==> src/rtl/mc_pkg.sv <==
// Shared encodings for the multi-cycle controller: opcodes, function codes,
// ALU operations, datapath mux selects, FSM states and decoded-instruction info.
package mc_pkg;

    localparam logic [5:0] OP_R    = 6'b000000;
    localparam logic [5:0] OP_ADDI = 6'b001000;
    localparam logic [5:0] OP_SLTI = 6'b001010;
    localparam logic [5:0] OP_ANDI = 6'b001100;
    localparam logic [5:0] OP_ORI  = 6'b001101;
    localparam logic [5:0] OP_LUI  = 6'b001111;
    localparam logic [5:0] OP_LW   = 6'b100011;
    localparam logic [5:0] OP_SW   = 6'b101011;
    localparam logic [5:0] OP_BEQ  = 6'b000100;
    localparam logic [5:0] OP_BNE  = 6'b000101;
    localparam logic [5:0] OP_J    = 6'b000010;
    localparam logic [5:0] OP_JAL  = 6'b000011;

    localparam logic [5:0] FN_ADD  = 6'b100000;
    localparam logic [5:0] FN_SUB  = 6'b100010;
    localparam logic [5:0] FN_AND  = 6'b100100;
    localparam logic [5:0] FN_OR   = 6'b100101;
    localparam logic [5:0] FN_SLT  = 6'b101010;
    localparam logic [5:0] FN_SLL  = 6'b000000;
    localparam logic [5:0] FN_SRL  = 6'b000010;
    localparam logic [5:0] FN_SRA  = 6'b000011;
    localparam logic [5:0] FN_JR   = 6'b001000;
    localparam logic [5:0] FN_JALR = 6'b001001;

    localparam logic [4:0] ALU_NOP = 5'd0;
    localparam logic [4:0] ALU_ADD = 5'd1;
    localparam logic [4:0] ALU_SUB = 5'd2;
    localparam logic [4:0] ALU_AND = 5'd3;
    localparam logic [4:0] ALU_OR  = 5'd4;
    localparam logic [4:0] ALU_SLT = 5'd5;
    localparam logic [4:0] ALU_SLL = 5'd6;
    localparam logic [4:0] ALU_SRL = 5'd7;
    localparam logic [4:0] ALU_SRA = 5'd8;
    localparam logic [4:0] ALU_LUI = 5'd9;

    localparam logic [1:0] NPC_PC4 = 2'b00;
    localparam logic [1:0] NPC_BR  = 2'b01;
    localparam logic [1:0] NPC_J   = 2'b10;
    localparam logic [1:0] NPC_REG = 2'b11;

    localparam logic [1:0] WD_ALU  = 2'b00;
    localparam logic [1:0] WD_MEM  = 2'b01;
    localparam logic [1:0] WD_PC   = 2'b10;

    localparam logic [1:0] GPR_RD  = 2'b00;
    localparam logic [1:0] GPR_RT  = 2'b01;
    localparam logic [1:0] GPR_31  = 2'b10;

    localparam logic [1:0] FAULT_NONE    = 2'b00;
    localparam logic [1:0] FAULT_ILLEGAL = 2'b01;
    localparam logic [1:0] FAULT_TIMEOUT = 2'b10;

    typedef enum logic [2:0] {
        S_FETCH  = 3'd0,
        S_DECODE = 3'd1,
        S_EXE    = 3'd2,
        S_MEM    = 3'd3,
        S_WB     = 3'd4,
        S_FAULT  = 3'd7
    } state_e;

    typedef enum logic [3:0] {
        C_RALU, C_SHIFT, C_IALU, C_LW, C_SW, C_BEQ, C_BNE,
        C_J, C_JAL, C_JR, C_JALR
    } iclass_e;

    typedef struct packed {
        iclass_e    iclass;
        logic [4:0] alu_op;
        logic       ext_op;
        logic       alu_src;
        logic       areg_sel;
        logic       legal;
    } dec_t;

endpackage

==> src/rtl/mc_decode.sv <==
// Combinational instruction decoder: Op/Funct to instruction class and the
// execute-stage ALU controls.
module mc_decode
    import mc_pkg::*;
(
    input  logic [5:0] op,
    input  logic [5:0] funct,
    output dec_t       dec
);

    always_comb begin
        dec.iclass   = C_RALU;
        dec.alu_op   = ALU_NOP;
        dec.ext_op   = 1'b0;
        dec.alu_src  = 1'b0;
        dec.areg_sel = 1'b0;
        dec.legal    = 1'b1;
        case (op)
            OP_R: begin
                case (funct)
                    FN_ADD:  dec.alu_op = ALU_ADD;
                    FN_SUB:  dec.alu_op = ALU_SUB;
                    FN_AND:  dec.alu_op = ALU_AND;
                    FN_OR:   dec.alu_op = ALU_OR;
                    FN_SLT:  dec.alu_op = ALU_SLT;
                    FN_SLL: begin dec.iclass = C_SHIFT; dec.alu_op = ALU_SLL; dec.areg_sel = 1'b1; end
                    FN_SRL: begin dec.iclass = C_SHIFT; dec.alu_op = ALU_SRL; dec.areg_sel = 1'b1; end
                    FN_SRA: begin dec.iclass = C_SHIFT; dec.alu_op = ALU_SRA; dec.areg_sel = 1'b1; end
                    FN_JR:   dec.iclass = C_JR;
                    FN_JALR: dec.iclass = C_JALR;
                    default: dec.legal = 1'b0;
                endcase
            end
            // Arithmetic immediates sign-extend, logical ones zero-extend.
            OP_ADDI: begin dec.iclass = C_IALU; dec.alu_op = ALU_ADD; dec.alu_src = 1'b1; dec.ext_op = 1'b1; end
            OP_SLTI: begin dec.iclass = C_IALU; dec.alu_op = ALU_SLT; dec.alu_src = 1'b1; dec.ext_op = 1'b1; end
            OP_ANDI: begin dec.iclass = C_IALU; dec.alu_op = ALU_AND; dec.alu_src = 1'b1; end
            OP_ORI:  begin dec.iclass = C_IALU; dec.alu_op = ALU_OR;  dec.alu_src = 1'b1; end
            OP_LUI:  begin dec.iclass = C_IALU; dec.alu_op = ALU_LUI; dec.alu_src = 1'b1; end
            OP_LW:   begin dec.iclass = C_LW;   dec.alu_op = ALU_ADD; dec.alu_src = 1'b1; dec.ext_op = 1'b1; end
            OP_SW:   begin dec.iclass = C_SW;   dec.alu_op = ALU_ADD; dec.alu_src = 1'b1; dec.ext_op = 1'b1; end
            OP_BEQ:  begin dec.iclass = C_BEQ;  dec.alu_op = ALU_SUB; end
            OP_BNE:  begin dec.iclass = C_BNE;  dec.alu_op = ALU_SUB; end
            OP_J:    dec.iclass = C_J;
            OP_JAL:  dec.iclass = C_JAL;
            default: dec.legal = 1'b0;
        endcase
    end

endmodule

==> src/rtl/mc_ctrl.sv <==
// Multi-cycle control FSM (FETCH/DECODE/EXE/MEM/WB) sequencing the shared-memory
// datapath, with a retired-instruction counter and memory-timeout fault.
module mc_ctrl
    import mc_pkg::*;
#(
    parameter int TIMEOUT = 16,
    parameter int CNT_W   = 32
) (
    input  logic             clk,
    input  logic             rst,
    input  logic [31:0]      instr,
    input  logic             Zero,
    input  logic             mem_ready,
    output logic             PCWrite,
    output logic             IRWrite,
    output logic             MemRead,
    output logic             MemWrite,
    output logic             IorD,
    output logic             RegWrite,
    output logic             EXTOp,
    output logic [4:0]       ALUOp,
    output logic [1:0]       NPCOp,
    output logic [1:0]       WDSel,
    output logic [1:0]       GPRSel,
    output logic             ALUSrc,
    output logic             ARegSel,
    output logic [2:0]       state,
    output logic [1:0]       fault,
    output logic [CNT_W-1:0] retired
);

    localparam int WAIT_W = (TIMEOUT > 1) ? $clog2(TIMEOUT) : 1;

    state_e              state_q, state_d;
    logic [1:0]          fault_q, fault_d;
    logic [WAIT_W-1:0]   wait_q, wait_d;
    logic [CNT_W-1:0]    retired_q;
    logic                stall;
    logic                retire;
    dec_t                dec;
    logic                unused_instr_bits;

    assign unused_instr_bits = ^instr[25:6];

    mc_decode u_decode (
        .op    (instr[31:26]),
        .funct (instr[5:0]),
        .dec   (dec)
    );

    // Memory handshake: MemRead/MemWrite and IorD stay asserted and steady
    // until the cycle mem_ready is high, which completes the access.
    always_comb begin
        state_d  = state_q;
        fault_d  = fault_q;
        wait_d   = '0;
        stall    = 1'b0;
        PCWrite  = 1'b0;
        IRWrite  = 1'b0;
        MemRead  = 1'b0;
        MemWrite = 1'b0;
        IorD     = 1'b0;
        RegWrite = 1'b0;
        EXTOp    = 1'b0;
        ALUOp    = ALU_NOP;
        NPCOp    = NPC_PC4;
        WDSel    = WD_ALU;
        GPRSel   = GPR_RD;
        ALUSrc   = 1'b0;
        ARegSel  = 1'b0;
        case (state_q)
            S_FETCH: begin
                MemRead = 1'b1;
                if (mem_ready) begin
                    IRWrite = 1'b1;
                    PCWrite = 1'b1;
                    state_d = S_DECODE;
                end else begin
                    stall = 1'b1;
                end
            end
            S_DECODE: begin
                if (!dec.legal) begin
                    state_d = S_FAULT;
                    fault_d = FAULT_ILLEGAL;
                end else begin
                    case (dec.iclass)
                        C_J:   begin PCWrite = 1'b1; NPCOp = NPC_J; state_d = S_FETCH; end
                        C_JAL: begin
                            PCWrite  = 1'b1; NPCOp  = NPC_J;
                            RegWrite = 1'b1; GPRSel = GPR_31; WDSel = WD_PC;
                            state_d  = S_FETCH;
                        end
                        C_JR:  begin PCWrite = 1'b1; NPCOp = NPC_REG; state_d = S_FETCH; end
                        // PC already holds old PC+4, so the link value is written
                        // the same cycle PC loads RD1.
                        C_JALR: begin
                            PCWrite  = 1'b1; NPCOp  = NPC_REG;
                            RegWrite = 1'b1; GPRSel = GPR_RD; WDSel = WD_PC;
                            state_d  = S_FETCH;
                        end
                        default: state_d = S_EXE;
                    endcase
                end
            end
            S_EXE: begin
                ALUOp   = dec.alu_op;
                ALUSrc  = dec.alu_src;
                ARegSel = dec.areg_sel;
                EXTOp   = dec.ext_op;
                case (dec.iclass)
                    C_BEQ: begin
                        if (Zero) begin PCWrite = 1'b1; NPCOp = NPC_BR; end
                        state_d = S_FETCH;
                    end
                    C_BNE: begin
                        if (!Zero) begin PCWrite = 1'b1; NPCOp = NPC_BR; end
                        state_d = S_FETCH;
                    end
                    C_LW, C_SW: state_d = S_MEM;
                    default:    state_d = S_WB;
                endcase
            end
            S_MEM: begin
                IorD = 1'b1;
                if (dec.iclass == C_LW) MemRead = 1'b1;
                else                    MemWrite = 1'b1;
                if (mem_ready) state_d = (dec.iclass == C_LW) ? S_WB : S_FETCH;
                else           stall = 1'b1;
            end
            S_WB: begin
                RegWrite = 1'b1;
                if (dec.iclass == C_LW) begin
                    WDSel = WD_MEM; GPRSel = GPR_RT;
                end else if (dec.iclass == C_IALU) begin
                    GPRSel = GPR_RT;
                end
                state_d = S_FETCH;
            end
            S_FAULT: state_d = S_FAULT;
            default: state_d = S_FAULT;
        endcase

        if (stall && TIMEOUT != 0) begin
            if (wait_q == WAIT_W'(TIMEOUT - 1)) begin
                state_d = S_FAULT;
                fault_d = FAULT_TIMEOUT;
            end else begin
                wait_d = wait_q + WAIT_W'(1);
            end
        end

        // Reset must silence every enable even though the held state is FETCH.
        if (!rst) begin
            PCWrite  = 1'b0;
            IRWrite  = 1'b0;
            MemRead  = 1'b0;
            MemWrite = 1'b0;
            RegWrite = 1'b0;
        end
    end

    assign retire = (state_d == S_FETCH) && (state_q != S_FETCH);

    always_ff @(posedge clk or negedge rst) begin
        if (!rst) begin
            state_q   <= S_FETCH;
            fault_q   <= FAULT_NONE;
            wait_q    <= '0;
            retired_q <= '0;
        end else begin
            state_q <= state_d;
            fault_q <= fault_d;
            wait_q  <= wait_d;
            if (retire) retired_q <= retired_q + CNT_W'(1);
        end
    end

    assign state   = state_q;
    assign fault   = fault_q;
    assign retired = retired_q;

endmodule

==> config.mk <==
export PLATFORM = ihp-sg13g2
export DESIGN_NAME = mc_ctrl
export DESIGN_NICKNAME = d
export VERILOG_FILES = /design/src/rtl/mc_pkg.sv /design/src/rtl/mc_decode.sv /design/src/rtl/mc_ctrl.sv
export SDC_FILE = /design/constraint.sdc
export NUM_CORES = 1
export LEC_CHECK = 0
export BUFFER_PORTS_ARGS = -buffer_cell sg13g2_buf_2
export CORE_MARGIN = 30
export CORE_UTILIZATION = 55
export CTS_BUF_LIST = sg13g2_buf_4 sg13g2_buf_8
export DETAILED_ROUTE_END_ITERATION = 16
export GPL_TIMING_DRIVEN = 0
export PLACE_DENSITY = 0.95
export SLEW_MARGIN = 40
export SYNTH_ARGS = -nofsm -noshare
export SYNTH_HDL_FRONTEND = slang
export SYNTH_SLANG_ARGS = --single-unit
export TNS_END_PERCENT = 1
==> constraint.sdc <==
create_clock -name clk -period 2.7 [get_ports clk]
set_input_delay 0.54 -clock clk [delete_from_list [all_inputs] [get_ports clk]]
set_output_delay 0.54 -clock clk [all_outputs]
set_load 0.005 [all_outputs]
==> results_dict.tcl <==
set metrics [dict create \
    status "finished, final reports clean" \
    synth_nets 342 \
    grt_pass1_wl_um 16870 \
    insertion_delay_ps 230 \
    drt_wl_total_um 10880 \
    grt_usage_pct 6.254 \
    antenna_left 0 \
    cts_resized 0 \
    slew_viol_final 0 \
    power.density_nw_per_um2 216.6 \
    drt_iter0_drc 192 \
    worstHoldStart "retired[17]$_DFFE_PN0P_" \
    fp.dieW_um 153.3 \
    io_pins 93 \
    final_min_period_over_clock_period_pct 86.64 \
    cp-start-kind "input port" \
    fp.dieArea_um2 23500 \
    via_count 2537 \
    fin_cells 410 \
    cts-root-buf "buf_4" \
    viasPerCell 6.188 \
    fin_tns_setup_ps 0 \
    start_util_pct 56.95 \
    antenna_found_initial 0 \
    synth-simple-area-share_pct 31.01 \
    critPathKind "in -> out" \
    layout_min_cycle_time_ps 2339 \
    crit_path_start "instr[28]" \
    dp_hpwl_um 8869 \
    path_max_fanout 8 \
    synth_area_um2 4786 \
    cts_buffers 9 \
    finalSetupViolCount 0 \
    cts_sinks 41 \
    cap_violations 0 \
    cp.required_ps 2160 \
    cpPeakStageDelay_ps 260 \
    diodes 0 \
    ys_seq_area_share_pct 41.97 \
    synth_cells 306 \
    crit_chain "buf_8 -> buf_1 -> or2_1 -> or2_1 -> nor4_1 -> nand4_1 -> nor2b_1 -> a21oi_1 -> buf_2" \
    r2r-start "state[1]$_DFF_PN0_" \
    max_freq_mhz 427.5 \
    clk_path_buf_depth 2 \
    cts_tree "done" \
    peakVddDrop_uv 1067 \
    synth_area_per_cell_um2 15.64 \
    cp_common_cell "or2_1" \
    worst_pin_slew_ps 377.5 \
    place_inst 394 \
    synth_compound_area_share_pct 7.121 \
    synth-seq-cells 41 \
    post-cts-setup-buffers 0 \
    port_buffers 68 \
    grt_setup_unrepaired "no" \
    die_h_um 153.3 \
    drc_errors 0 \
    ctsHoldBuffers 0 \
    clkTransAtPathRegs_ps 40 \
    routabilityCongestion 0.5231 \
    cp_slowest_cell "nor4_1" \
    synth_mux_area_share_pct 0.3791 \
    slew_headroom_pct 84.94 \
    worstPathArrival_ps 1800 \
    drive_gt1_share_pct 23.90 \
    num_rows 24 \
    synth_comb_area_leader "simple AND/OR/NAND/NOR gates" \
    drt-wirelength-per-cell_um 26.52 \
    fin_skew_ps 7.605 \
    place_ws_ps 367.0 \
    hold_class "reg -> reg" \
    ys_warn_count 1 \
    dr.pass1.iters 4 \
    layout_setup_ws_ps 360.6 \
    power_leakage_nw 201.8 \
    hold_viol 0 \
    nets 441 \
    areaGrowthSynthToFinish_pct 19.45 \
    synth.distinct_cells 33 \
    tapCellCount 0 \
    grt_pass1_vias 2434 \
    overflow 0 \
    fanout_violations 0 \
    htreeDepth 3 \
    grt_max_degree 9 \
    synth_xor_area_share_pct 11.83 \
    critPathCaptureType "output port" \
    core_area_um2 8404 \
]
-- stage by stage --
stage	hold slack [ps]	total power, mW	instance area, µm²	util, %
CTS	294.6	1.243	5717	68.03
detailed placement	282.6	0.9784	5548	66.02
floorplan	263.5	0.9161	4786	-
global route	301.8	1.280	5717	68.03
finish	292.7	1.239	5717	68.03
global placement	265.8	0.9657	5403	64.29
-- synthesized netlist by cell type (all sizes together) --
cell	count	area share, %
nor2b	9	1.7
mux2	1	0.38
tielo	1	0.15
nor4	17	5.5
nand4	12	2.7
a22oi	7	1.6
buf	14	4.8
nor3	26	5.1
or4	1	0.30
xnor2	17	5.2
and2	6	1.1
nand2	18	2.9
nand3	8	1.5
nor2	30	4.6
nand3b	4	1.1
a21o	3	0.80
or3	4	1.1
o21ai	9	1.7
nand2b	7	1.3
and3	2	0.53
dfrbpq	41	42
xor2	22	6.7
a21oi	16	3.0
inv	24	2.7
or2	5	0.95
and4	2	0.61
-- power breakdown --
group          internal, mW  total, mW  switching (mW)
sequential            0.815      0.830          0.0142
clock                 0.130      0.269           0.139
combinational        0.0627      0.140          0.0773
total                  1.01       1.24           0.230
-- cells in the final DEF, fill, tap and decap left out --
cell      count
or4_1         1
nand2_2       2
inv_1        31
and2_1        6
nand3_1       8
nor2_2        1
nand3b_1      4
buf_8         7
buf_2        68
tielo         1
nand2b_1      7
nor4_1       10
nor2b_1       9
mux2_1        1
and4_1        2
xnor2_1      17
or3_2         1
nand4_1      12
nor4_2        7
and3_1        2
xor2_1       22
o21ai_1       9
nand2_1      16
buf_1        25
nor2_1       29
nor3_1       25
a21o_1        3
buf_4        11
dfrbpq_1     41
nor3_2        1
or2_1         5
a22oi_1       7
a21oi_1      16
or3_1         3
-- final timing paths --
kind / cells after the start / endpoint / slack, ps
max in group asynchronous: 3 / retired[23]$_DFFE_PN0P_ / 1760
max reg2reg: 11 / retired[12]$_DFFE_PN0P_ / 810
max: 9 / RegWrite / 360
min reg2reg: 1 / retired[17]$_DFFE_PN0P_ / 290
min in group asynchronous: 2 / fault[1]$_DFF_PN0_ / 750
min: 1 / retired[17]$_DFFE_PN0P_ / 290
-- area by class of cell --
type | instances | area, µm²
fillers | 405 | 2687
multi-input cells | 226 | 2410
flip-flops and latches | 41 | 2009
repair buffers | 88 | 762.0
plain buffers | 14 | 230.4
clock buffers | 9 | 130.6
inverters | 24 | 130.6
clock inverters | 7 | 38.10
tie cells | 1 | 7.258
-- logic make-up (layout without fill, tap and decap cells) --
kind of cell | Yosys count | after routing
buf+inv | 38 | 142
mux | 1 | 1
other cells | 1 | 1
flops | 41 | 41
simple gates | 151 | 151
compound gates | 35 | 35
xor+xnor | 39 | 39
-- per-layer routing --
metal | up-vias | track usage, % | wire length, µm
Metal3 | 91 | 8.412 | 4149
Metal5 | - | 0 | 0
Metal2 | 1166 | 17.54 | 6248
Metal1 | 1280 | - | -
Metal4 | 0 | 0.1335 | 477
-- registers in the layout (all words and copies together) (netlist names) --
signal and cells:
fault 2, retired 32, state 3, wait_q 4
-- critical path: cells and delay by family --
family	cells	cell delay (ps)
buf+inv	3	290
simple gates	5	880
compound gates	1	90
(Power assumes the default switching activity.)
